The PDK used here is ASAP7 with modified .lib files: the timing, capacitance and power values were changed, while the .lef, .gds and wire RC files are unchanged. All results below are for the modified .lib, and differ from what the original PDK gives.

### config.mk
export PLATFORM = asap7
export DESIGN_NAME = apb_loader
export DESIGN_NICKNAME = d
export VERILOG_FILES = /design/src/rtl/apb_loader_pkg.sv /design/src/rtl/apb_loader.sv
export SDC_FILE = /design/constraint.sdc
export NUM_CORES = 1
export LEC_CHECK = 0
export ABC_CLOCK_PERIOD_IN_PS = 1900
export BUFFER_PORTS_ARGS = -buffer_cell BUFx2_ASAP7_75t_R
export CORE_AREA = 1 1 25.4 25.6
export CORNER = TC
export CTS_CLUSTER_DIAMETER = 50
export CTS_CLUSTER_SIZE = 40
export DETAILED_ROUTE_END_ITERATION = 7
export DIE_AREA = 0 0 26.4 26.6
export PLACE_DENSITY = 0.84
export SKIP_CTS_REPAIR_TIMING = 1
export SKIP_LAST_GASP = 1
export SLEW_MARGIN = 15
export SYNTH_ARGS = -nofsm -noshare
export SYNTH_HDL_FRONTEND = slang
export SYNTH_SLANG_ARGS = --single-unit
export TC_NLDM_LIB_FILES = /design/modified/asap7sc7p5t_AO_RVT_TT_nldm_211120.lib /design/modified/asap7sc7p5t_INVBUF_RVT_TT_nldm_220122.lib /design/modified/asap7sc7p5t_OA_RVT_TT_nldm_211120.lib /design/modified/asap7sc7p5t_SIMPLE_RVT_TT_nldm_211120.lib /design/modified/asap7sc7p5t_SEQ_RVT_TT_nldm_220123.lib
### constraint.sdc
# times in ps, capacitances in fF
create_clock -name clk -period 1900 [get_ports clk]
set_clock_uncertainty 5 [all_clocks]
set_input_delay 190 -clock clk [delete_from_list [all_inputs] [get_ports clk]]
set_output_delay 190 -clock clk [all_outputs]
set_load 2 [all_outputs]
### src/rtl/apb_loader_pkg.sv
// apb_loader_pkg: shared widths, bank address map and FSM states for the register-bank loader
package apb_loader_pkg;
    localparam int AMBA_WORD       = 16;
    localparam int AMBA_ADDR_DEPTH = 20;
    localparam int HDR_WORDS       = 9;
    localparam logic [7:0] ADDR_CTRL     = 8'h00;
    localparam logic [7:0] ADDR_WHITE    = 8'h01;
    localparam logic [7:0] ADDR_PSIZE    = 8'h02;
    localparam logic [7:0] ADDR_WSIZE    = 8'h03;
    localparam logic [7:0] ADDR_PIX_BASE = 8'h0A;
    typedef enum logic [2:0] {IDLE, CLR, HDR, CALC, PIX, GO, RD, RDW} state_t;
endpackage

### src/rtl/apb_loader.sv
// apb_loader: streams header and pixels into consecutive bank addresses, kicks CTRL, and serves idle read-backs
module apb_loader
    import apb_loader_pkg::*;
#(
    parameter int Amba_Word       = AMBA_WORD,
    parameter int Amba_Addr_Depth = AMBA_ADDR_DEPTH
) (
    input  logic                     clk,
    input  logic                     rst,
    input  logic                     s_valid,
    input  logic [Amba_Word-1:0]     s_data,
    output logic                     s_ready,
    input  logic                     rd_req,
    input  logic [Amba_Addr_Depth:0] rd_addr,
    output logic [Amba_Word-1:0]     rd_data,
    output logic                     rd_valid,
    output logic                     write_en,
    output logic [Amba_Addr_Depth:0] addr,
    output logic [Amba_Word-1:0]     data_in,
    input  logic [Amba_Word-1:0]     data_out,
    output logic                     busy,
    output logic                     load_done,
    output logic                     err
);
    localparam int AW = Amba_Addr_Depth + 1;
    localparam int PW = 2 * Amba_Word + 1;
    // largest pixel count whose last address still fits the bank
    localparam logic [PW-1:0] PIX_MAX = PW'((64'd1 << AW) - 64'(ADDR_PIX_BASE));

    state_t               state_q, state_d;
    logic [3:0]           hdr_cnt_q, hdr_cnt_d;
    logic [AW-1:0]        pix_cnt_q, pix_cnt_d, pix_last_q, pix_last_d;
    logic [Amba_Word-1:0] np_q, np_d, nw_q, nw_d;
    logic                 s_ready_q, s_ready_d, rd_valid_q, rd_valid_d, write_en_q, write_en_d;
    logic                 busy_q, busy_d, load_done_q, load_done_d, err_q, err_d, go_q, go_d;
    logic [AW-1:0]        addr_q, addr_d, hdr_addr;
    logic [Amba_Word-1:0] rd_data_q, rd_data_d, data_in_q, data_in_d;
    logic [PW-1:0]        pix_total;
    logic                 accept;

    always_comb begin
        pix_total   = PW'(np_q) * PW'(np_q) + PW'(nw_q) * PW'(nw_q);
        accept      = s_valid && s_ready_q;
        hdr_addr    = AW'(ADDR_WHITE) + AW'(hdr_cnt_q);
        state_d     = state_q;
        hdr_cnt_d   = hdr_cnt_q;
        pix_cnt_d   = pix_cnt_q;
        pix_last_d  = pix_last_q;
        np_d        = np_q;
        nw_d        = nw_q;
        write_en_d  = 1'b0;
        addr_d      = addr_q;
        data_in_d   = data_in_q;
        rd_data_d   = rd_data_q;
        rd_valid_d  = 1'b0;
        err_d       = err_q;
        go_d        = 1'b0;
        case (state_q)
            IDLE: begin
                if (rd_req) begin
                    state_d = RD;
                    addr_d  = rd_addr;
                end else if (s_valid) begin
                    state_d   = CLR;
                    err_d     = 1'b0;
                    hdr_cnt_d = '0;
                    pix_cnt_d = '0;
                end
            end
            CLR: begin
                write_en_d = 1'b1;
                addr_d     = AW'(ADDR_CTRL);
                data_in_d  = '0;
                state_d    = HDR;
            end
            HDR: if (accept) begin
                write_en_d = 1'b1;
                addr_d     = hdr_addr;
                data_in_d  = s_data;
                np_d       = (hdr_addr == AW'(ADDR_PSIZE)) ? s_data : np_q;
                nw_d       = (hdr_addr == AW'(ADDR_WSIZE)) ? s_data : nw_q;
                hdr_cnt_d  = hdr_cnt_q + 4'd1;
                state_d    = (hdr_cnt_q == 4'(HDR_WORDS - 1)) ? CALC : HDR;
            end
            CALC: begin
                pix_last_d = AW'(pix_total - PW'(1));
                err_d      = err_q | (pix_total > PIX_MAX);
                state_d    = (pix_total > PIX_MAX) ? IDLE : (pix_total == '0) ? GO : PIX;
            end
            PIX: if (accept) begin
                write_en_d = 1'b1;
                addr_d     = AW'(ADDR_PIX_BASE) + pix_cnt_q;
                data_in_d  = s_data;
                pix_cnt_d  = pix_cnt_q + AW'(1);
                state_d    = (pix_cnt_q == pix_last_q) ? GO : PIX;
            end
            GO: begin
                write_en_d = 1'b1;
                addr_d     = AW'(ADDR_CTRL);
                data_in_d  = Amba_Word'(1);
                go_d       = 1'b1;
                state_d    = IDLE;
            end
            RD: state_d = RDW;
            RDW: begin
                rd_data_d  = data_out;
                rd_valid_d = 1'b1;
                state_d    = IDLE;
            end
            default: state_d = IDLE;
        endcase
        s_ready_d   = (state_d == HDR) || (state_d == PIX);
        busy_d      = (state_d == CLR) || (state_d == HDR) || (state_d == CALC) || (state_d == PIX) || (state_d == GO);
        load_done_d = go_q;
    end

    always_ff @(posedge clk or posedge rst) begin
        if (rst) begin
            state_q     <= IDLE;
            hdr_cnt_q   <= '0;
            pix_cnt_q   <= '0;
            pix_last_q  <= '0;
            np_q        <= '0;
            nw_q        <= '0;
            s_ready_q   <= 1'b0;
            rd_data_q   <= '0;
            rd_valid_q  <= 1'b0;
            write_en_q  <= 1'b0;
            addr_q      <= '0;
            data_in_q   <= '0;
            busy_q      <= 1'b0;
            load_done_q <= 1'b0;
            err_q       <= 1'b0;
            go_q        <= 1'b0;
        end else begin
            state_q     <= state_d;
            hdr_cnt_q   <= hdr_cnt_d;
            pix_cnt_q   <= pix_cnt_d;
            pix_last_q  <= pix_last_d;
            np_q        <= np_d;
            nw_q        <= nw_d;
            s_ready_q   <= s_ready_d;
            rd_data_q   <= rd_data_d;
            rd_valid_q  <= rd_valid_d;
            write_en_q  <= write_en_d;
            addr_q      <= addr_d;
            data_in_q   <= data_in_d;
            busy_q      <= busy_d;
            load_done_q <= load_done_d;
            err_q       <= err_d;
            go_q        <= go_d;
        end
    end

    assign s_ready   = s_ready_q;
    assign rd_data   = rd_data_q;
    assign rd_valid  = rd_valid_q;
    assign write_en  = write_en_q;
    assign addr      = addr_q;
    assign data_in   = data_in_q;
    assign busy      = busy_q;
    assign load_done = load_done_q;
    assign err       = err_q;
endmodule

### asap7_excerpts/config.mk
# From asap7/config.mk (excerpt)
# The design's config.mk overrides what is set with ?=.
export DONT_USE_CELLS          = *x1p*_ASAP7* *xp*_ASAP7*
export DONT_USE_CELLS          += SDF* ICG*
export MIN_ROUTING_LAYER       ?= M2
export MIN_CLK_ROUTING_LAYER   ?= M4
export MAX_ROUTING_LAYER       ?= M7
### asap7_excerpts/tech.lef
# From asap7/lef/asap7_tech_1x_201209.lef (excerpt)
LAYER M1
  TYPE ROUTING ;
  DIRECTION VERTICAL ;
  PITCH 0.036 ;
  WIDTH 0.018 ;
END M1
LAYER M2
  TYPE ROUTING ;
  DIRECTION HORIZONTAL ;
  WIDTH 0.018 ;
  PITCH 0.045 0.036 ;
END M2
LAYER M3
  TYPE ROUTING ;
  DIRECTION VERTICAL ;
  PITCH 0.036 ;
  WIDTH 0.018 ;
END M3
LAYER M4
  TYPE ROUTING ;
  DIRECTION HORIZONTAL ;
  PITCH 0.048 ;
  WIDTH 0.024 ;
END M4
LAYER M5
  TYPE ROUTING ;
  DIRECTION VERTICAL ;
  PITCH 0.048 ;
  WIDTH 0.024 ;
END M5
LAYER M6
  TYPE ROUTING ;
  DIRECTION HORIZONTAL ;
  PITCH 0.064 ;
  WIDTH 0.032 ;
END M6
LAYER M7
  TYPE ROUTING ;
  DIRECTION VERTICAL ;
  PITCH 0.064 ;
  WIDTH 0.032 ;
  TYPE ROUTING ;
  DIRECTION VERTICAL ;
END M7
# From asap7/lef/asap7sc7p5t_28_R_1x_220121a.lef (excerpt)
SITE asap7sc7p5t
  CLASS CORE ;
  SIZE 0.054 BY 0.270 ;
END asap7sc7p5t
### asap7_excerpts/setRC.tcl
# From asap7/setRC.tcl (excerpt)
# kohm/um and fF/um, for estimates until the routed wires are extracted.
set_layer_rc -layer M2 -resistance 4.62311E-02 -capacitance 1.84542E-01
set_layer_rc -layer M3 -resistance 3.63251E-02 -capacitance 1.53955E-01
set_layer_rc -layer M4 -resistance 2.03083E-02 -capacitance 1.89434E-01
set_layer_rc -layer M5 -resistance 1.93005E-02 -capacitance 1.71593E-01
set_layer_rc -layer M6 -resistance 1.18619E-02 -capacitance 1.76146E-01
set_layer_rc -layer M7 -resistance 1.25311E-02 -capacitance 1.47030E-01
set_wire_rc -signal -resistance 3.23151E-02 -capacitance 1.73323E-01
set_wire_rc -clock -resistance 5.13971E-02 -capacitance 1.44549E-01
### asap7_excerpts/modified/cells.lib
/* modified .lib: these are not the original PDK's values */
/* Excerpt of the modified library that the flow read. It holds, for a selection of cell families,
   the type with the most total area after synthesis of the first run. It also covers part of the
   worst setup path after layout of the first run. Delay tables are given for some arcs of that
   path, cut to the rows and columns near its slews and loads. Of an arc's conditions, only those
   that set its delay on the path are kept. The other tables are samples, cut to their first index
   points. Units and nominal conditions, the same in each file, are given once. Other cells,
   attributes and tables are omitted. */
/* /design/modified/asap7sc7p5t_AO_RVT_TT_nldm_211120.lib (modified) */
library (asap7sc7p5t_AO_RVT_TT_nldm_211120) {
  delay_model : table_lookup;
  capacitive_load_unit (1,ff);
  leakage_power_unit : "1pW";
  time_unit : "1ps";
  voltage_unit : "1V";
  nom_voltage : 0.7;
  lu_table_template (delay_template_7x7_x1) {
    variable_1 : input_net_transition;
    variable_2 : total_output_net_capacitance;
  }
  cell (AO21x1_ASAP7_75t_R) {
    area : 0.08748;
    leakage_power () {
      value : 143.173;
    }
    pin (Y) {
      direction : output;
      function : "(A1 * A2) + (B)";
    }
    pin (A1) {
      direction : input;
      capacitance : 0.467061;
      rise_capacitance : 0.467061;
      fall_capacitance : 0.459882;
    }
    pin (A2) {
      direction : input;
      capacitance : 0.478817;
      rise_capacitance : 0.478817;
      fall_capacitance : 0.478472;
    }
    pin (B) {
      direction : input;
      capacitance : 0.479419;
      rise_capacitance : 0.474188;
      fall_capacitance : 0.479419;
    }
  }
  cell (AOI211x1_ASAP7_75t_R) {
    area : 0.17496;
    pin (Y) {
      direction : output;
      function : "(!A1 * !B * !C) + (!A2 * !B * !C)";
      timing () {
        related_pin : "C";
        timing_sense : negative_unate;
        timing_type : combinational;
        when : "(!A1 * A2 * !B)";
        cell_fall (delay_template_7x7_x1) {
          index_1 ("20, 40");
          index_2 ("0.72, 1.44, 2.88, 5.76");
          values ( \
            "13.1852, 16.5203, 21.9331, 32.2554", \
            "17.4105, 21.9613, 29.0041, 40.0344" \
          );
        }
      }
    }
    pin (A1) {
      direction : input;
      capacitance : 0.689936;
      rise_capacitance : 0.683223;
      fall_capacitance : 0.689936;
    }
    pin (A2) {
      direction : input;
      capacitance : 0.760249;
      rise_capacitance : 0.74699;
      fall_capacitance : 0.760249;
    }
    pin (B) {
      direction : input;
      capacitance : 0.739764;
      rise_capacitance : 0.728249;
      fall_capacitance : 0.739764;
    }
    pin (C) {
      direction : input;
      capacitance : 0.80992;
      rise_capacitance : 0.80992;
      fall_capacitance : 0.809348;
    }
  }
}
/* /design/modified/asap7sc7p5t_INVBUF_RVT_TT_nldm_220122.lib (modified) */
library (asap7sc7p5t_INVBUF_RVT_TT_nldm_211120) {
  lu_table_template (delay_template_7x7_x1) {
    variable_1 : input_net_transition;
    variable_2 : total_output_net_capacitance;
  }
  cell (BUFx2_ASAP7_75t_R) {
    area : 0.0729;
    leakage_power () {
      value : 159.618;
    }
    pin (Y) {
      direction : output;
      function : "A";
      timing () {
        related_pin : "A";
        timing_sense : positive_unate;
        timing_type : combinational;
        cell_rise (delay_template_7x7_x1) {
          index_1 ("5, 10, 20");
          index_2 ("1.44, 2.88");
          values ( \
            "32.3929, 38.735", \
            "35.7932, 42.002", \
            "41.9726, 48.2233" \
          );
        }
      }
    }
    pin (A) {
      direction : input;
      capacitance : 0.603735;
      rise_capacitance : 0.603735;
      fall_capacitance : 0.60368;
    }
  }
  cell (INVx1_ASAP7_75t_R) {
    area : 0.04374;
    leakage_power () {
      value : 111.015;
    }
    pin (Y) {
      direction : output;
      function : "!A";
      timing () {
        related_pin : "A";
        timing_sense : negative_unate;
        timing_type : combinational;
        cell_rise (delay_template_7x7_x1) {
          index_1 ("20, 40, 80, 160");
          index_2 ("0.72, 1.44, 2.88");
          values ( \
            "15.7668, 20.7653, 28.7839", \
            "21.3383, 28.1501, 38.4011", \
            "28.674, 38.2477, 52.6874", \
            "38.8487, 52.0944, 72.163" \
          );
        }
      }
    }
    pin (A) {
      direction : input;
      capacitance : 0.60133;
      rise_capacitance : 0.60133;
      fall_capacitance : 0.601058;
    }
  }
}
/* /design/modified/asap7sc7p5t_OA_RVT_TT_nldm_211120.lib (modified) */
library (asap7sc7p5t_OA_RVT_TT_nldm_211120) {
  lu_table_template (delay_template_7x7_x1) {
    variable_1 : input_net_transition;
    variable_2 : total_output_net_capacitance;
  }
  cell (OA211x2_ASAP7_75t_R) {
    area : 0.11664;
    pin (Y) {
      direction : output;
      function : "(A1 * B * C) + (A2 * B * C)";
      timing () {
        related_pin : "A1";
        timing_sense : positive_unate;
        timing_type : combinational;
        cell_rise (delay_template_7x7_x1) {
          index_1 ("20, 40, 80");
          index_2 ("1.44, 2.88");
          values ( \
            "32.9498, 37.4165", \
            "39.1459, 43.6307", \
            "48.2033, 52.7702" \
          );
        }
      }
    }
    pin (A1) {
      direction : input;
      capacitance : 0.439283;
      rise_capacitance : 0.434811;
      fall_capacitance : 0.439283;
    }
    pin (A2) {
      direction : input;
      capacitance : 0.465217;
      rise_capacitance : 0.464986;
      fall_capacitance : 0.465217;
    }
    pin (B) {
      direction : input;
      capacitance : 0.354431;
      rise_capacitance : 0.354431;
      fall_capacitance : 0.348794;
    }
    pin (C) {
      direction : input;
      capacitance : 0.364009;
      rise_capacitance : 0.364009;
      fall_capacitance : 0.35627;
    }
  }
  cell (OA21x2_ASAP7_75t_R) {
    area : 0.10206;
    leakage_power () {
      value : 245.394;
    }
    pin (Y) {
      direction : output;
      function : "(A1 * B) + (A2 * B)";
    }
    pin (A1) {
      direction : input;
      capacitance : 0.499216;
      rise_capacitance : 0.49243;
      fall_capacitance : 0.499216;
    }
    pin (A2) {
      direction : input;
      capacitance : 0.526402;
      rise_capacitance : 0.525532;
      fall_capacitance : 0.526402;
    }
    pin (B) {
      direction : input;
      capacitance : 0.515389;
      rise_capacitance : 0.515389;
      fall_capacitance : 0.5086;
    }
  }
}
/* /design/modified/asap7sc7p5t_SIMPLE_RVT_TT_nldm_211120.lib (modified) */
library (asap7sc7p5t_SIMPLE_RVT_TT_nldm_211120) {
  lu_table_template (delay_template_7x7_x1) {
    variable_1 : input_net_transition;
    variable_2 : total_output_net_capacitance;
  }
  power_lut_template (power_template_7x7_x1) {
    variable_1 : input_transition_time;
    variable_2 : total_output_net_capacitance;
  }
  cell (AND2x2_ASAP7_75t_R) {
    area : 0.08748;
    leakage_power () {
      value : 229.173;
    }
    pin (Y) {
      direction : output;
      function : "(A * B)";
      timing () {
        related_pin : "B";
        timing_sense : positive_unate;
        timing_type : combinational;
        cell_rise (delay_template_7x7_x1) {
          index_1 ("80, 160");
          index_2 ("1.44, 2.88");
          values ( \
            "59.9953, 66.1846", \
            "74.7921, 81.322" \
          );
        }
      }
    }
    pin (A) {
      direction : input;
      capacitance : 0.439827;
      rise_capacitance : 0.439827;
      fall_capacitance : 0.427794;
    }
    pin (B) {
      direction : input;
      capacitance : 0.478953;
      rise_capacitance : 0.478683;
      fall_capacitance : 0.478953;
    }
  }
  cell (FAx1_ASAP7_75t_R) {
    area : 0.20412;
    leakage_power () {
      value : 424.378;
    }
    pin (CON) {
      direction : output;
      function : "(!A * !B) + (!A * !CI) + (!B * !CI)";
      timing () {
        related_pin : "B";
        timing_sense : negative_unate;
        timing_type : combinational;
        when : "(!A * CI)";
        cell_rise (delay_template_7x7_x1) {
          index_1 ("20, 40");
          index_2 ("0.72, 1.44");
          values ( \
            "36.75, 45.345", \
            "45.8395, 54.5878" \
          );
        }
      }
      internal_power () {
        related_pin : "CI";
        when : "(!A * B)";
        rise_power (power_template_7x7_x1) {
          index_1 ("5, 10, 20");
          index_2 ("0.72, 1.44");
          values ( \
            "0.223299, 0.224166", \
            "0.221719, 0.222482", \
            "0.216899, 0.219214" \
          );
        }
      }
    }
    pin (SN) {
      direction : output;
      function : "(A * B * !CI) + (A * !B * CI) + (!A * B * CI) + (!A * !B * !CI)";
    }
    pin (A) {
      direction : input;
      capacitance : 1.53465;
      rise_capacitance : 1.53156;
      fall_capacitance : 1.53465;
    }
    pin (B) {
      direction : input;
      capacitance : 1.67724;
      rise_capacitance : 1.67652;
      fall_capacitance : 1.67724;
    }
    pin (CI) {
      direction : input;
      capacitance : 1.25535;
      rise_capacitance : 1.25353;
      fall_capacitance : 1.25535;
    }
  }
  cell (NAND2x1_ASAP7_75t_R) {
    area : 0.08748;
    leakage_power () {
      value : 109.483;
    }
    pin (Y) {
      direction : output;
      function : "(!A) + (!B)";
      timing () {
        related_pin : "A";
        timing_sense : negative_unate;
        timing_type : combinational;
        cell_rise (delay_template_7x7_x1) {
          index_1 ("5, 10, 20");
          index_2 ("0.72, 1.44");
          values ( \
            "14.4242, 18.5444", \
            "16.8086, 21.0641", \
            "21.8935, 26.0688" \
          );
        }
      }
    }
    pin (A) {
      direction : input;
      capacitance : 0.871361;
      rise_capacitance : 0.871361;
      fall_capacitance : 0.839494;
    }
    pin (B) {
      direction : input;
      capacitance : 0.871491;
      rise_capacitance : 0.870182;
      fall_capacitance : 0.871491;
    }
  }
  cell (NOR2x1_ASAP7_75t_R) {
    area : 0.08748;
    leakage_power () {
      value : 102.578;
    }
    pin (Y) {
      direction : output;
      function : "(!A * !B)";
      timing () {
        related_pin : "A";
        timing_sense : negative_unate;
        timing_type : combinational;
        cell_fall (delay_template_7x7_x1) {
          index_1 ("160, 320");
          index_2 ("0.72, 1.44, 2.88");
          values ( \
            "45.6714, 54.9909, 70.7449", \
            "62.5434, 75.0321, 96.1104" \
          );
        }
      }
    }
    pin (A) {
      direction : input;
      capacitance : 0.841142;
      rise_capacitance : 0.809544;
      fall_capacitance : 0.841142;
    }
    pin (B) {
      direction : input;
      capacitance : 0.854431;
      rise_capacitance : 0.854431;
      fall_capacitance : 0.852356;
    }
  }
  cell (OR2x2_ASAP7_75t_R) {
    area : 0.08748;
    leakage_power () {
      value : 270.335;
    }
    pin (Y) {
      direction : output;
      function : "(A) + (B)";
      timing () {
        related_pin : "B";
        timing_sense : positive_unate;
        timing_type : combinational;
        cell_fall (delay_template_7x7_x1) {
          index_1 ("160, 320");
          index_2 ("1.44, 2.88, 5.76");
          values ( \
            "74.3446, 79.8526, 88.5157", \
            "95.2567, 101.476, 111.053" \
          );
        }
      }
    }
    pin (A) {
      direction : input;
      capacitance : 0.461112;
      rise_capacitance : 0.450867;
      fall_capacitance : 0.461112;
    }
    pin (B) {
      direction : input;
      capacitance : 0.473895;
      rise_capacitance : 0.473895;
      fall_capacitance : 0.472799;
    }
  }
  cell (TIEHIx1_ASAP7_75t_R) {
    area : 0.04374;
    leakage_power () {
      value : 1.99041;
    }
    pin (H) {
      direction : output;
      function : "1";
    }
  }
  cell (XNOR2x2_ASAP7_75t_R) {
    area : 0.16038;
    leakage_power () {
      value : 404.478;
    }
    pin (Y) {
      direction : output;
      function : "(A * B) + (!A * !B)";
      internal_power () {
        related_pin : "B";
        when : "!A";
        rise_power (power_template_7x7_x1) {
          index_1 ("5, 10, 20");
          index_2 ("1.44, 2.88, 5.76");
          values ( \
            "0.293815, 0.298517, 0.303139", \
            "0.291439, 0.295947, 0.300399", \
            "0.287941, 0.292449, 0.297154" \
          );
        }
      }
    }
    pin (A) {
      direction : input;
      capacitance : 1.16719;
      rise_capacitance : 1.16207;
      fall_capacitance : 1.16719;
    }
    pin (B) {
      direction : input;
      capacitance : 1.12842;
      rise_capacitance : 1.12842;
      fall_capacitance : 1.00292;
    }
  }
  cell (XOR2x2_ASAP7_75t_R) {
    area : 0.16038;
    pin (Y) {
      direction : output;
      function : "(A * !B) + (!A * B)";
      timing () {
        related_pin : "B";
        timing_sense : negative_unate;
        timing_type : combinational;
        when : "A";
        cell_rise (delay_template_7x7_x1) {
          index_1 ("20, 40, 80, 160");
          index_2 ("1.44, 2.88");
          values ( \
            "36.6072, 40.2836", \
            "42.3072, 46.0475", \
            "50.4416, 54.1159", \
            "62.0278, 65.7277" \
          );
        }
      }
    }
    pin (A) {
      direction : input;
      capacitance : 1.105;
      rise_capacitance : 1.00698;
      fall_capacitance : 1.105;
    }
    pin (B) {
      direction : input;
      capacitance : 1.16644;
      rise_capacitance : 1.16644;
      fall_capacitance : 1.1572;
    }
  }
}
/* /design/modified/asap7sc7p5t_SEQ_RVT_TT_nldm_220123.lib (modified) */
library (asap7sc7p5t_SEQ_RVT_TT_nldm_220123) {
  lu_table_template (delay_template_7x7) {
    variable_1 : input_net_transition;
    variable_2 : total_output_net_capacitance;
  }
  power_lut_template (passive_power_template_7x1) {
    variable_1 : input_transition_time;
  }
  cell (DFFASRHQNx1_ASAP7_75t_R) {
    area : 0.37908;
    leakage_power () {
      value : 343.38;
    }
    pin (QN) {
      direction : output;
      function : "IQN";
      timing () {
        related_pin : "CLK";
        timing_sense : non_unate;
        timing_type : rising_edge;
        cell_rise (delay_template_7x7) {
          index_1 ("10, 20, 40");
          index_2 ("5.76, 11.52, 23.04");
          values ( \
            "125.3, 162.931, 234.236", \
            "130.505, 168.169, 239.232", \
            "139.151, 176.778, 248.084" \
          );
        }
      }
    }
    pin (CLK) {
      direction : input;
      capacitance : 0.444383;
      rise_capacitance : 0.444383;
      fall_capacitance : 0.442652;
      internal_power () {
        when : "(!D * !RESETN * !SETN * !QN)";
        rise_power (passive_power_template_7x1) {
          index_1 ("5, 10, 20");
          values ( \
            "0.19225, 0.190158, 0.186644" \
          );
        }
      }
    }
    pin (D) {
      direction : input;
      capacitance : 0.539212;
      rise_capacitance : 0.539212;
      fall_capacitance : 0.536405;
    }
    pin (RESETN) {
      direction : input;
      capacitance : 0.710198;
      rise_capacitance : 0.710198;
      fall_capacitance : 0.707831;
    }
    pin (SETN) {
      direction : input;
      capacitance : 1.03627;
      rise_capacitance : 1.03415;
      fall_capacitance : 1.03627;
    }
    ff (IQN,IQNN) {
      clear : "!SETN";
      clocked_on : "CLK";
      next_state : "!D";
      preset : "!RESETN";
    }
  }
}
# results with the modified .lib
# After elaboration in Yosys (flattened, before gate mapping)
# Index checks and enable logic that the tools add are counted.
# op_classes
add_sub_neg,6
eq_ne,22
order_cmp,1
n_reduce_logical,23
n_mul,2
muxes,30
bitwise_logic,1
# ops
operator,n
21-bit two-way mux,6
21-bit case mux with 4 select lines,1
16-bit by 16-bit multiplier with 32-bit output,2
16-bit case mux with 3 select lines,1
21-bit case mux with 2 select lines,1
32-bit by 32-bit adder with 33-bit output,1
"33-bit by 21-bit > comparator with 1-bit output, second input constant",1
33-bit zero test,1
"21-bit by 1-bit adder with 21-bit output, second input constant",1
"4-bit by 21-bit adder with 21-bit output, first input constant",1
21-bit equality test,1
3-bit case mux with 7 select lines,1
"21-bit by 1-bit subtractor with 21-bit output, second input constant",1
"3-bit equality test, second input constant",6
16-bit two-way mux,1
3-bit two-way mux,5
"3-bit by 2-bit equality test with 1-bit output, second input constant",4
4-bit two-way mux,3
4-bit AND reduction,3
"5-bit by 2-bit equality test with 1-bit output, second input constant",2
"2-bit != test, second input constant",5
3-bit AND reduction,3
1-bit two-way mux,8
4-bit case mux with 2 select lines,1
15 further kinds,25
# totals
word_cells,101
output_inout_bits,59
reg_bits,141

# Depth between registers and ports, before layout
# Gate-level depths: netlist of the first run.
# logic_depth
word_depth,11
depth_mapped,32
mapped_depth_nobuf,29

# Worst setup path before layout of the first run
# No wires, ideal clock.
# synth_timing
kind,register to register
startpoint,register np_q[2]
endpoint,"register s_ready_q, in the netlist s_ready"
required_time_ps,1865.1
n_path_buf,4
path_stages_with_launch,33
slack_ps,-9.0
period_less_slack_ps,1909.0
arrival_time_ps,1874.2
cell_sequence,DFFASRHQNx1 -> BUFx2 -> BUFx2 -> BUFx2 -> OR2x2 -> FAx1 -> FAx1 -> INVx1 -> FAx1 -> INVx1 -> OA211x2 -> INVx1 -> AO221x1 -> INVx1 -> FAx1 -> INVx1 -> FAx1 -> INVx1 -> FAx1 -> INVx1 -> FAx1 -> NAND2x1 -> AND3x1 -> OA211x2 -> OR4x1 -> AND3x1 -> OR5x1 -> OR5x1 -> AND5x1 -> AND5x1 -> AND2x2 -> OA211x2 -> BUFx6f
# synth_between
elab_chain_len,8
elab_cells_between_ends,10
classes_between,add/sub (1); mul (1); order compare (1); eq/ne (2); mux (3); reduce/logical (2)
# synth_rtl
element,line,rtl
start: declaration,apb_loader.sv:33,"logic [Amba_Word-1:0] np_q, np_d, nw_q, nw_d;"
start signal: assignment,apb_loader.sv:140,np_q <= np_d;
16-bit by 16-bit multiplier with 32-bit output (*),apb_loader.sv:42,pix_total = PW'(np_q) * PW'(np_q) + PW'(nw_q) * PW'(nw_q);
32-bit by 32-bit adder with 33-bit output (*),apb_loader.sv:42,
branches (longest 2 deep; another with 33-bit by 21-bit > comparator with 1-bit output),--,
3-bit two-way mux (*),apb_loader.sv:88,state_d = (pix_total > PIX_MAX) ? IDLE : (pix_total == '0) ? GO : PIX;
3-bit case mux with 7 select lines (*),apb_loader.sv:58,case (state_q)
3-bit by 2-bit equality test with 1-bit output or 3-bit equality test (tied branches),apb_loader.sv:112,s_ready_d = (state_d == HDR) || (state_d == PIX);
1-bit logical OR (*),apb_loader.sv:112,
via s_ready_d,apb_loader.sv:34,"logic s_ready_q, s_ready_d, rd_valid_q, rd_valid_d, write_en_q, write_en_d;"
end signal: assignment,apb_loader.sv:142,s_ready_q <= s_ready_d;
end: declaration,apb_loader.sv:34,
# Mark *: on every way through the listed nets, which the timed path passes.
# A chain may end at the register's enable or synchronous reset.

# Final worst setup path of the first run
# layout_timing
startpoint,register nw_q[7]
endpoint,"register s_ready_q, in the netlist s_ready"
# layout_between
elab_chain_len,8
elab_cells_between_ends,10
classes_between,add/sub (1); mul (1); order compare (1); eq/ne (2); mux (3); reduce/logical (2)
# layout_rtl
element,line,rtl
start: declaration,apb_loader.sv:33,
start signal: assignment,apb_loader.sv:141,nw_q <= nw_d;
16-bit by 16-bit multiplier with 32-bit output (*),apb_loader.sv:42,
32-bit by 32-bit adder with 33-bit output (*),apb_loader.sv:42,
branches (longest 2 deep; another with 33-bit by 21-bit > comparator with 1-bit output),--,
3-bit two-way mux (*),apb_loader.sv:88,
3-bit case mux with 7 select lines (*),apb_loader.sv:58,
3-bit by 2-bit equality test with 1-bit output or 3-bit equality test (tied branches),apb_loader.sv:112,
1-bit logical OR (*),apb_loader.sv:112,
# Mark *: on every way between the ends.

# The excerpt's cells in the synthesized netlist of the first run
# synth_cell_usage
cell_type,n,area_um2
FAx1,277,56.541
DFFASRHQNx1,141,53.450
XNOR2x2,222,35.604
INVx1,605,26.463
NOR2x1,231,20.208
XOR2x2,120,19.246
AO21x1,129,11.285
OA21x2,105,10.716
AND2x2,114,9.973
BUFx2,127,9.258
OR2x2,104,9.098
NAND2x1,89,7.786
OA211x2,25,2.916
AOI211x1,9,1.575
TIEHIx1,1,0.044
other types (29),427,49.659
all cells,2726,323.822

# Worst setup path after layout of the first run, arc by arc
# Loads are pin plus wire capacitance. Wire resistance can move a delay away from a plain table lookup.
# layout_path_start
kind,register to register
launch_clk_at_ps,194.5
# layout_path_arcs
cell_type,pins,edge_in_out,wire_delay_in_ps,input_slew_ps,output_load_fF,arc_delay_ps,t_out_ps
DFFASRHQNx1,CLK to QN,rise to rise,0.0,30.1,10.44,164.8,359.3
NOR2x1,A to Y,rise to fall,0.8,165.9,1.60,57.5,417.6
FAx1,A to SN,fall to rise,0.0,60.8,2.51,115.2,532.8
INVx1,A to Y,rise to fall,0.5,124.5,2.93,53.9,587.2
MAJx2,B to Y,fall to fall,0.1,63.3,0.96,63.8,651.2
MAJx2,C to Y,fall to fall,0.1,18.0,1.93,47.0,698.2
FAx1,B to CON,fall to rise,0.1,22.3,1.37,45.5,743.9
FAx1,CON to SN,rise to fall,0.0,63.6,0.75,31.8,775.7
INVx1,A to Y,fall to rise,0.1,39.8,1.37,27.4,803.1
FAx1,CI to SN,rise to fall,0.1,30.8,2.17,104.6,907.8
INVx1,A to Y,fall to rise,0.4,99.8,1.78,45.3,953.5
FAx1,B to CON,rise to fall,0.2,53.8,0.64,41.3,995.0
[9 not listed],--,--,--,--,--,--,--
FAx1,CON to SN,rise to fall,0.0,164.7,3.87,91.6,1465.2
OR2x2,B to Y,fall to fall,0.2,168.7,1.49,75.7,1541.1
AO21x1,B to Y,fall to fall,0.1,23.0,1.25,29.9,1571.1
OAI21x1,B to Y,fall to rise,0.1,17.3,1.29,11.9,1583.1
AO21x1,B to Y,rise to rise,0.1,42.8,1.24,27.5,1610.7
AND3x1,B to Y,rise to rise,0.1,17.1,1.02,45.5,1656.3
AOI211x1,C to Y,rise to fall,0.1,26.1,2.80,23.7,1680.1
XOR2x2,B to Y,fall to rise,0.2,51.5,0.59,42.4,1722.8
AND5x1,C to Y,rise to rise,0.1,9.3,0.48,64.2,1787.0
AND5x1,D to Y,rise to rise,0.0,24.3,4.64,98.0,1885.0
AND2x2,B to Y,rise to rise,1.9,85.1,1.98,63.2,1950.1
OA211x2,A1 to Y,rise to rise,0.1,28.6,0.83,33.7,1983.9
# layout_capture
arrival_time_ps,1984.0
required_time_ps,2041.3
slack_ps,57.4

# results with the modified .lib
==> results of run 1 <==
==> cell families (layout without fill, tap and decap cells) <==
logic type | Yosys count | count (layout) | share of synthesized area
AND/OR/NAND/NOR | 742 | 742 | 0.208
buffers and inverters | 734 | 806 | 0.111
AO/OA/AOI/OAI | 396 | 396 | 0.134
adder cells (fa/ha/maj) | 370 | 370 | 0.212
XOR/XNOR | 342 | 342 | 0.169
flip-flops | 141 | 141 | 0.165
other | 1 | 141 | 0.000135
==> synthesized netlist by cell type, drive strengths merged <==
cell       number
AO22            7
FA            277
NAND2          90
OR4            18
OA21          105
OAI21          28
TIEHI           1
AND4           16
AOI21          25
OR5            14
AND3           77
OA22            5
DFFASRHQN     141
INV           605
MAJ            93
OA33            6
OA31            1
OR3            58
OR2           104
NOR2          231
BUF           129
AND2          115
OA211          25
OA222           1
NOR3            6
NAND3          10
AOI22           4
AND5            3
AOI221          4
AO221          12
XNOR2         222
AO32           23
AO222           3
AOI211          9
XOR2          120
AO21          129
OAI22           9
==> registers in the layout (all words and copies together), names as in the netlist <==
name	flops
np_q	16
go_q	1
state_q	3
rd_valid	1
pix_last_q	21
busy	1
hdr_cnt_q	4
rd_data	16
s_ready	1
load_done	1
nw_q	16
addr	21
pix_cnt_q	21
write_en	1
data_in	16
err	1
==> metal layers <==
| metal | vias to the layer above | wire length, um | global-route usage |
|---|---|---|---|
| M1 | 8096 | - | - |
| M2 | 12900 | 2060 | 0.256 |
| M4 | 171 | 972 | 0.0393 |
| M3 | 1799 | 3610 | 0.258 |
| M7 | - | 0 | 0 |
| M6 | 0 | 0 | 0 |
| M5 | 0 | 231 | 0.0296 |
==> how the worst min path moves through the flow <==
| stage | startpoint | end | slack [ps] | depth (start not counted) |
|---|---|---|---|---|
| floorplan | go_q$_DFF_PP0_ | load_done$_DFF_PP0_ | 69 | 1 |
| detailed placement | go_q$_DFF_PP0_ | load_done$_DFF_PP0_ | 70 | 1 |
| global route | s_data[15] | np_q[15]$_DFFE_PP0P_ | 17 | 2 |
| CTS | s_data[13] | nw_q[13]$_DFFE_PP0P_ | 18 | 2 |
| global placement | go_q$_DFF_PP0_ | load_done$_DFF_PP0_ | 70 | 1 |
| finish | rst | rd_data[15]$_DFFE_PP0P_ | 17 | 2 |
==> area by class of cell <==
class	count	area [sq um]	area share
Timing Repair Buffer	170	13.5	0.0389
Multi-Input combinational cell	1850	234	0.674
Inverter	605	26.5	0.0763
Sequential cell	141	53.5	0.154
Clock buffer	24	7.55	0.0217
Clock inverter	7	0.816	0.00235
Tap cell	180	5.25	0.0151
Tie cell	141	6.17	0.0177
==> per-stage QoR <==
stage	utilization	TNS, ps	std cells	setup WS, ps	area (sq um)
floorplan	-	0	2866	7.53	330
global placement	0.571	0	3073	74.7	338
detailed placement	0.571	0	3073	56.1	338
CTS	0.585	0	3104	24.4	346
global route	0.587	-4.58	3118	-4.58	348
finish	0.587	0	3118	57.4	348
==> worst register-to-register path: stages (launching register included) <==
cell         delay [ps]
DFFASRHQNx1         165
NOR2x1               58
FAx1                115
INVx1                54
MAJx2                64
MAJx2                47
FAx1                 77
INVx1                27
FAx1                105
INVx1                46
FAx1                 76
INVx1                31
FAx1                 74
INVx1                28
FAx1                 93
INVx1                26
FAx1                184
OR2x2                76
AO21x1               30
OAI21x1              12
AO21x1               28
AND3x1               46
AOI211x1             24
XOR2x2               43
AND5x1               64
AND5x1               98
AND2x2               65
OA211x2              34
==> impl_metrics.tcl, run 1 <==
set metrics [dict create \
    cp-start-kind "flop" \
    cp_slowest_cell "FAx1" \
    critPathLaunch "nw_q[7]$_DFFE_PP0P_" \
    overflow 0 \
    fin_crit_sh 0.970 \
    numCtsBuffers 17 \
    slowest_delay_ps 184 \
    root_buffer "BUFx8" \
    hold_slack_ps 17.2 \
    coreArea_sq_um 592 \
    synth.avg_cell_area_sq_um 0.119 \
    num-nets-final 3260 \
    path_max_fanout 11 \
    cp_data_arrival_time_ps 1984 \
    synth.distinct_cells 44 \
    wl_per_cell_um 2.20 \
    hold_path.class "in2async" \
    grt_use_total 0.120 \
    path_delay_family "adder cells" \
    ys_top_cells_by_area "FAx1 17%, DFFASRHQNx1 17%, XNOR2x2 11%" \
    crit_required_ps 2041 \
    drt-initial-drc-count 540 \
    rows 90 \
    drive_above_1_share 0.343 \
    endpoint "s_ready$_DFF_PP0_" \
    first_global_vias 21300 \
    slew_headroom 0.218 \
    post-dp-hpwl_mm 5.81 \
    clkSinkCount 141 \
    slew_viol_final 0 \
    grt_pass1_wl_mm 10.8 \
    worst-slew-pin-transition_ps 250 \
    cts.clk_slew.worst_paths_ps 30 \
    path_buf_inv 6 \
    firstDrtPassIters 4 \
    fillers 2859 \
    synth-seq-cells 141 \
    hold_viol_final 0 \
    critPathKind "reg2reg" \
    worst-r2r-cell-count 27 \
    ioPinCount 116 \
    diodes 0 \
    cts_buffer_depth 2 \
    area_growth_pct 7.34 \
    r2r_end "s_ready$_DFF_PP0_" \
    end_kind "flop" \
    maxCapViolations 0 \
    antenna_left 0 \
    synth_cells 2726 \
    synth_warnings 1 \
    final_common_cell "INVx1" \
    gp_congestion 0.634 \
    layout_common_cells "602 x INVx1, 277 x FAx1, 231 x NOR2x1" \
    ys_seq_area_frac 0.165 \
    synthesis.area_sq_um 324 \
    num_vias 22900 \
    yosysTopAreaCell "FAx1" \
    start_util 0.547 \
    grt_max_degree 65 \
    path_depth 27 \
    drcViolationCount 0 \
    dieArea_sq_um 702 \
    wl_mm 6.87 \
    dieWidth_um 26.4 \
    crit_top_cell "FAx1" \
    outcome "finished, final reports clean" \
    setup_violations 0 \
    rrSetupSlack_ps 57 \
    period_needed_ps 1843 \
    fmaxAchievable_ghz 0.543 \
    vias_per_cell 7.36 \
    portBuffers 115 \
    insertion_delay_ps 195 \
    chipHeight_um 26.6 \
    cts_tree "built" \
    cts.htree.levels 4 \
    r2r_start "nw_q[7]$_DFFE_PP0P_" \
    synth_top_area_frac 0.175 \
]
Power of run 1 is left out: the tool's default activity adds up to more than one toggle a clock period on the data nets, which glitch-free logic cannot reach.
==> run 2, diff against run 1 <==
--- a/config.mk
+++ b/config.mk
@@ -5,7 +5,7 @@
 export SDC_FILE = /design/constraint.sdc
 export NUM_CORES = 1
 export LEC_CHECK = 0
-export ABC_CLOCK_PERIOD_IN_PS = 1900
+export ABC_CLOCK_PERIOD_IN_PS = 2220
 export BUFFER_PORTS_ARGS = -buffer_cell BUFx2_ASAP7_75t_R
 export CORE_AREA = 1 1 25.4 25.6
 export CORNER = TC
@@ -13,7 +13,7 @@
 export CTS_CLUSTER_SIZE = 40
 export DETAILED_ROUTE_END_ITERATION = 7
 export DIE_AREA = 0 0 26.4 26.6
-export PLACE_DENSITY = 0.84
+export PLACE_DENSITY = 0.81
 export SKIP_CTS_REPAIR_TIMING = 1
 export SKIP_LAST_GASP = 1
 export SLEW_MARGIN = 15
==> constraint.sdc (replaced) <==
# times in ps, capacitances in fF
create_clock -name clk -period 2220 [get_ports clk]
set_clock_uncertainty 5 [all_clocks]
set_input_delay 222 -clock clk [delete_from_list [all_inputs] [get_ports clk]]
set_output_delay 222 -clock clk [all_outputs]
set_load 2 [all_outputs]
# results with the modified .lib
==> run 2 against run 1 <==
  * Core utilization down 0.25 points
  * Die area did not move
  * Non-clock buffer count fell by 17
  * Global-route usage is 0.12 points higher
  * Setup slack improved by 280 ps
  * Cell count decreased by 0.51%
  * First-iteration DRC count rose by 28%
  * Sequential cell count unchanged
  * Wire length up 1.6%
  * Worst hold slack better by 50 ps
==> impl_metrics.tcl, run 2 (synthesis gave the netlist of run 1 again) <==
set metrics [dict create \
    post-dp-hpwl_mm 5.76 \
    num-nets-final 3243 \
    path_delay_family "adder cells" \
    numCtsBuffers 17 \
    drive_above_1_share 0.339 \
    num_vias 23100 \
    cp-start-kind "flop" \
    cts_tree "built" \
    ioPinCount 116 \
    cts.clk_slew.worst_paths_ps 31 \
    insertion_delay_ps 177 \
    final_common_cell "INVx1" \
    grt_pass1_wl_mm 11.1 \
    holdPathStages 1 \
    dp_cells 3067 \
    drt-initial-drc-count 690 \
    hold_path.class "reg2reg" \
    path_buf_inv 7 \
    maxCapViolations 0 \
    dieWidth_um 26.4 \
    cts_buffer_depth 2 \
    worst-slew-pin-transition_ps 255 \
    wl_mm 6.98 \
    start_util 0.547 \
    chipHeight_um 26.6 \
    cp_data_arrival_time_ps 2020 \
    end_kind "flop" \
    gp_congestion 0.632 \
    vias_per_cell 7.46 \
    root_buffer "BUFx8" \
    period_needed_ps 1879 \
    path_max_fanout 20 \
    wl_m3_mm 3.78 \
    tns_ps 0 \
    slew_headroom 0.203 \
    area_growth_pct 6.88 \
    antenna_left 0 \
    worst-r2r-cell-count 28 \
    slowest_delay_ps 201 \
    wl_m4_um 919 \
    setup_violations 0 \
    cts.htree.levels 4 \
    instances_no_fill 3102 \
    slew_viol_final 0 \
    fmaxAchievable_ghz 0.532 \
    coreArea_sq_um 592 \
    rows 90 \
    portBuffers 115 \
    grt_use_total 0.121 \
    critPathKind "reg2reg" \
    firstDrtPassIters 4 \
    wl_per_cell_um 2.25 \
    fin_crit_sh 0.846 \
    fillers 2813 \
    rsz0062_at_grt "no" \
    overflow 0 \
    layout_common_cells "604 x INVx1, 277 x FAx1, 231 x NOR2x1" \
    first_global_vias 22000 \
    dieArea_sq_um 702 \
    hold_viol_final 0 \
    clkSinkCount 141 \
    grt_max_degree 73 \
    wl_m2_mm 2.12 \
    drcViolationCount 0 \
    outcome "finished, final reports clean" \
    diodes 0 \
    path_depth 28 \
    crit_required_ps 2362 \
    cp_slowest_cell "FAx1" \
    crit_top_cell "FAx1" \
]
[run 2: changes by cell type in the layout (fill, tap and decap cells not counted), sizes merged]
cell     change
BUF         -23
CKINVDC      +5
INV          +2
[run 2: area by class of cell]
type | instances | area [sq um] | share of cell area
Clock buffer | 18 | 5.74 | 0.0166
Clock inverter | 14 | 2.90 | 0.00838
Inverter | 605 | 26.5 | 0.0766
Multi-Input combinational cell | 1850 | 234 | 0.677
Sequential cell | 141 | 53.5 | 0.154
Tap cell | 180 | 5.25 | 0.0152
Tie cell | 141 | 6.17 | 0.0178
Timing Repair Buffer | 153 | 11.8 | 0.0340
[run 2: metal layers]
| layer | vias to the layer above | global-route usage | part of all wire |
|---|---|---|---|
| M7 | - | 0 | 0 |
| M6 | 0 | 0 | 0 |
| M5 | 2 | 0.0185 | 0.023 |
| M4 | 177 | 0.0268 | 0.13 |
| M3 | 1821 | 0.272 | 0.54 |
| M2 | 13100 | 0.267 | 0.30 |
| M1 | 8063 | - | - |
[run 2: metrics by stage]
step | util | setup WS (ps) | hold WS [ps] | instance area (sq um)
floorplan | - | 311 | 68.5 | 330
global placement | 0.570 | 381 | 68.7 | 337
detailed placement | 0.570 | 368 | 69.4 | 337
CTS | 0.584 | 355 | 60.7 | 346
global route | 0.585 | 262 | 66.9 | 346
finish | 0.585 | 341 | 67.6 | 346
[run 2: final timing paths]
kind | from | end | slack [ps]
worst max-delay path | np_q[7]$_DFFE_PP0P_ | s_ready$_DFF_PP0_ | 341
worst min-delay path | go_q$_DFF_PP0_ | load_done$_DFF_PP0_ | 68
worst max register to register | np_q[7]$_DFFE_PP0P_ | s_ready$_DFF_PP0_ | 341
worst min register to register | go_q$_DFF_PP0_ | load_done$_DFF_PP0_ | 68
max in group asynchronous | rst | addr[19]$_DFFE_PP0P_ | 1881
min in group asynchronous | rst | rd_data[7]$_DFFE_PP0P_ | 83
[run 2: worst reg2reg max path: cells and delay by family, from the launching register on]
family	cells	stage delay, ps
adders and majority gates	7	669
and+or+nand+nor	10	554
buffers and inverters	7	326
AOI/OAI and AO/OA	4	200
DFF	1	100
Power of run 2 is left out for the same reason.
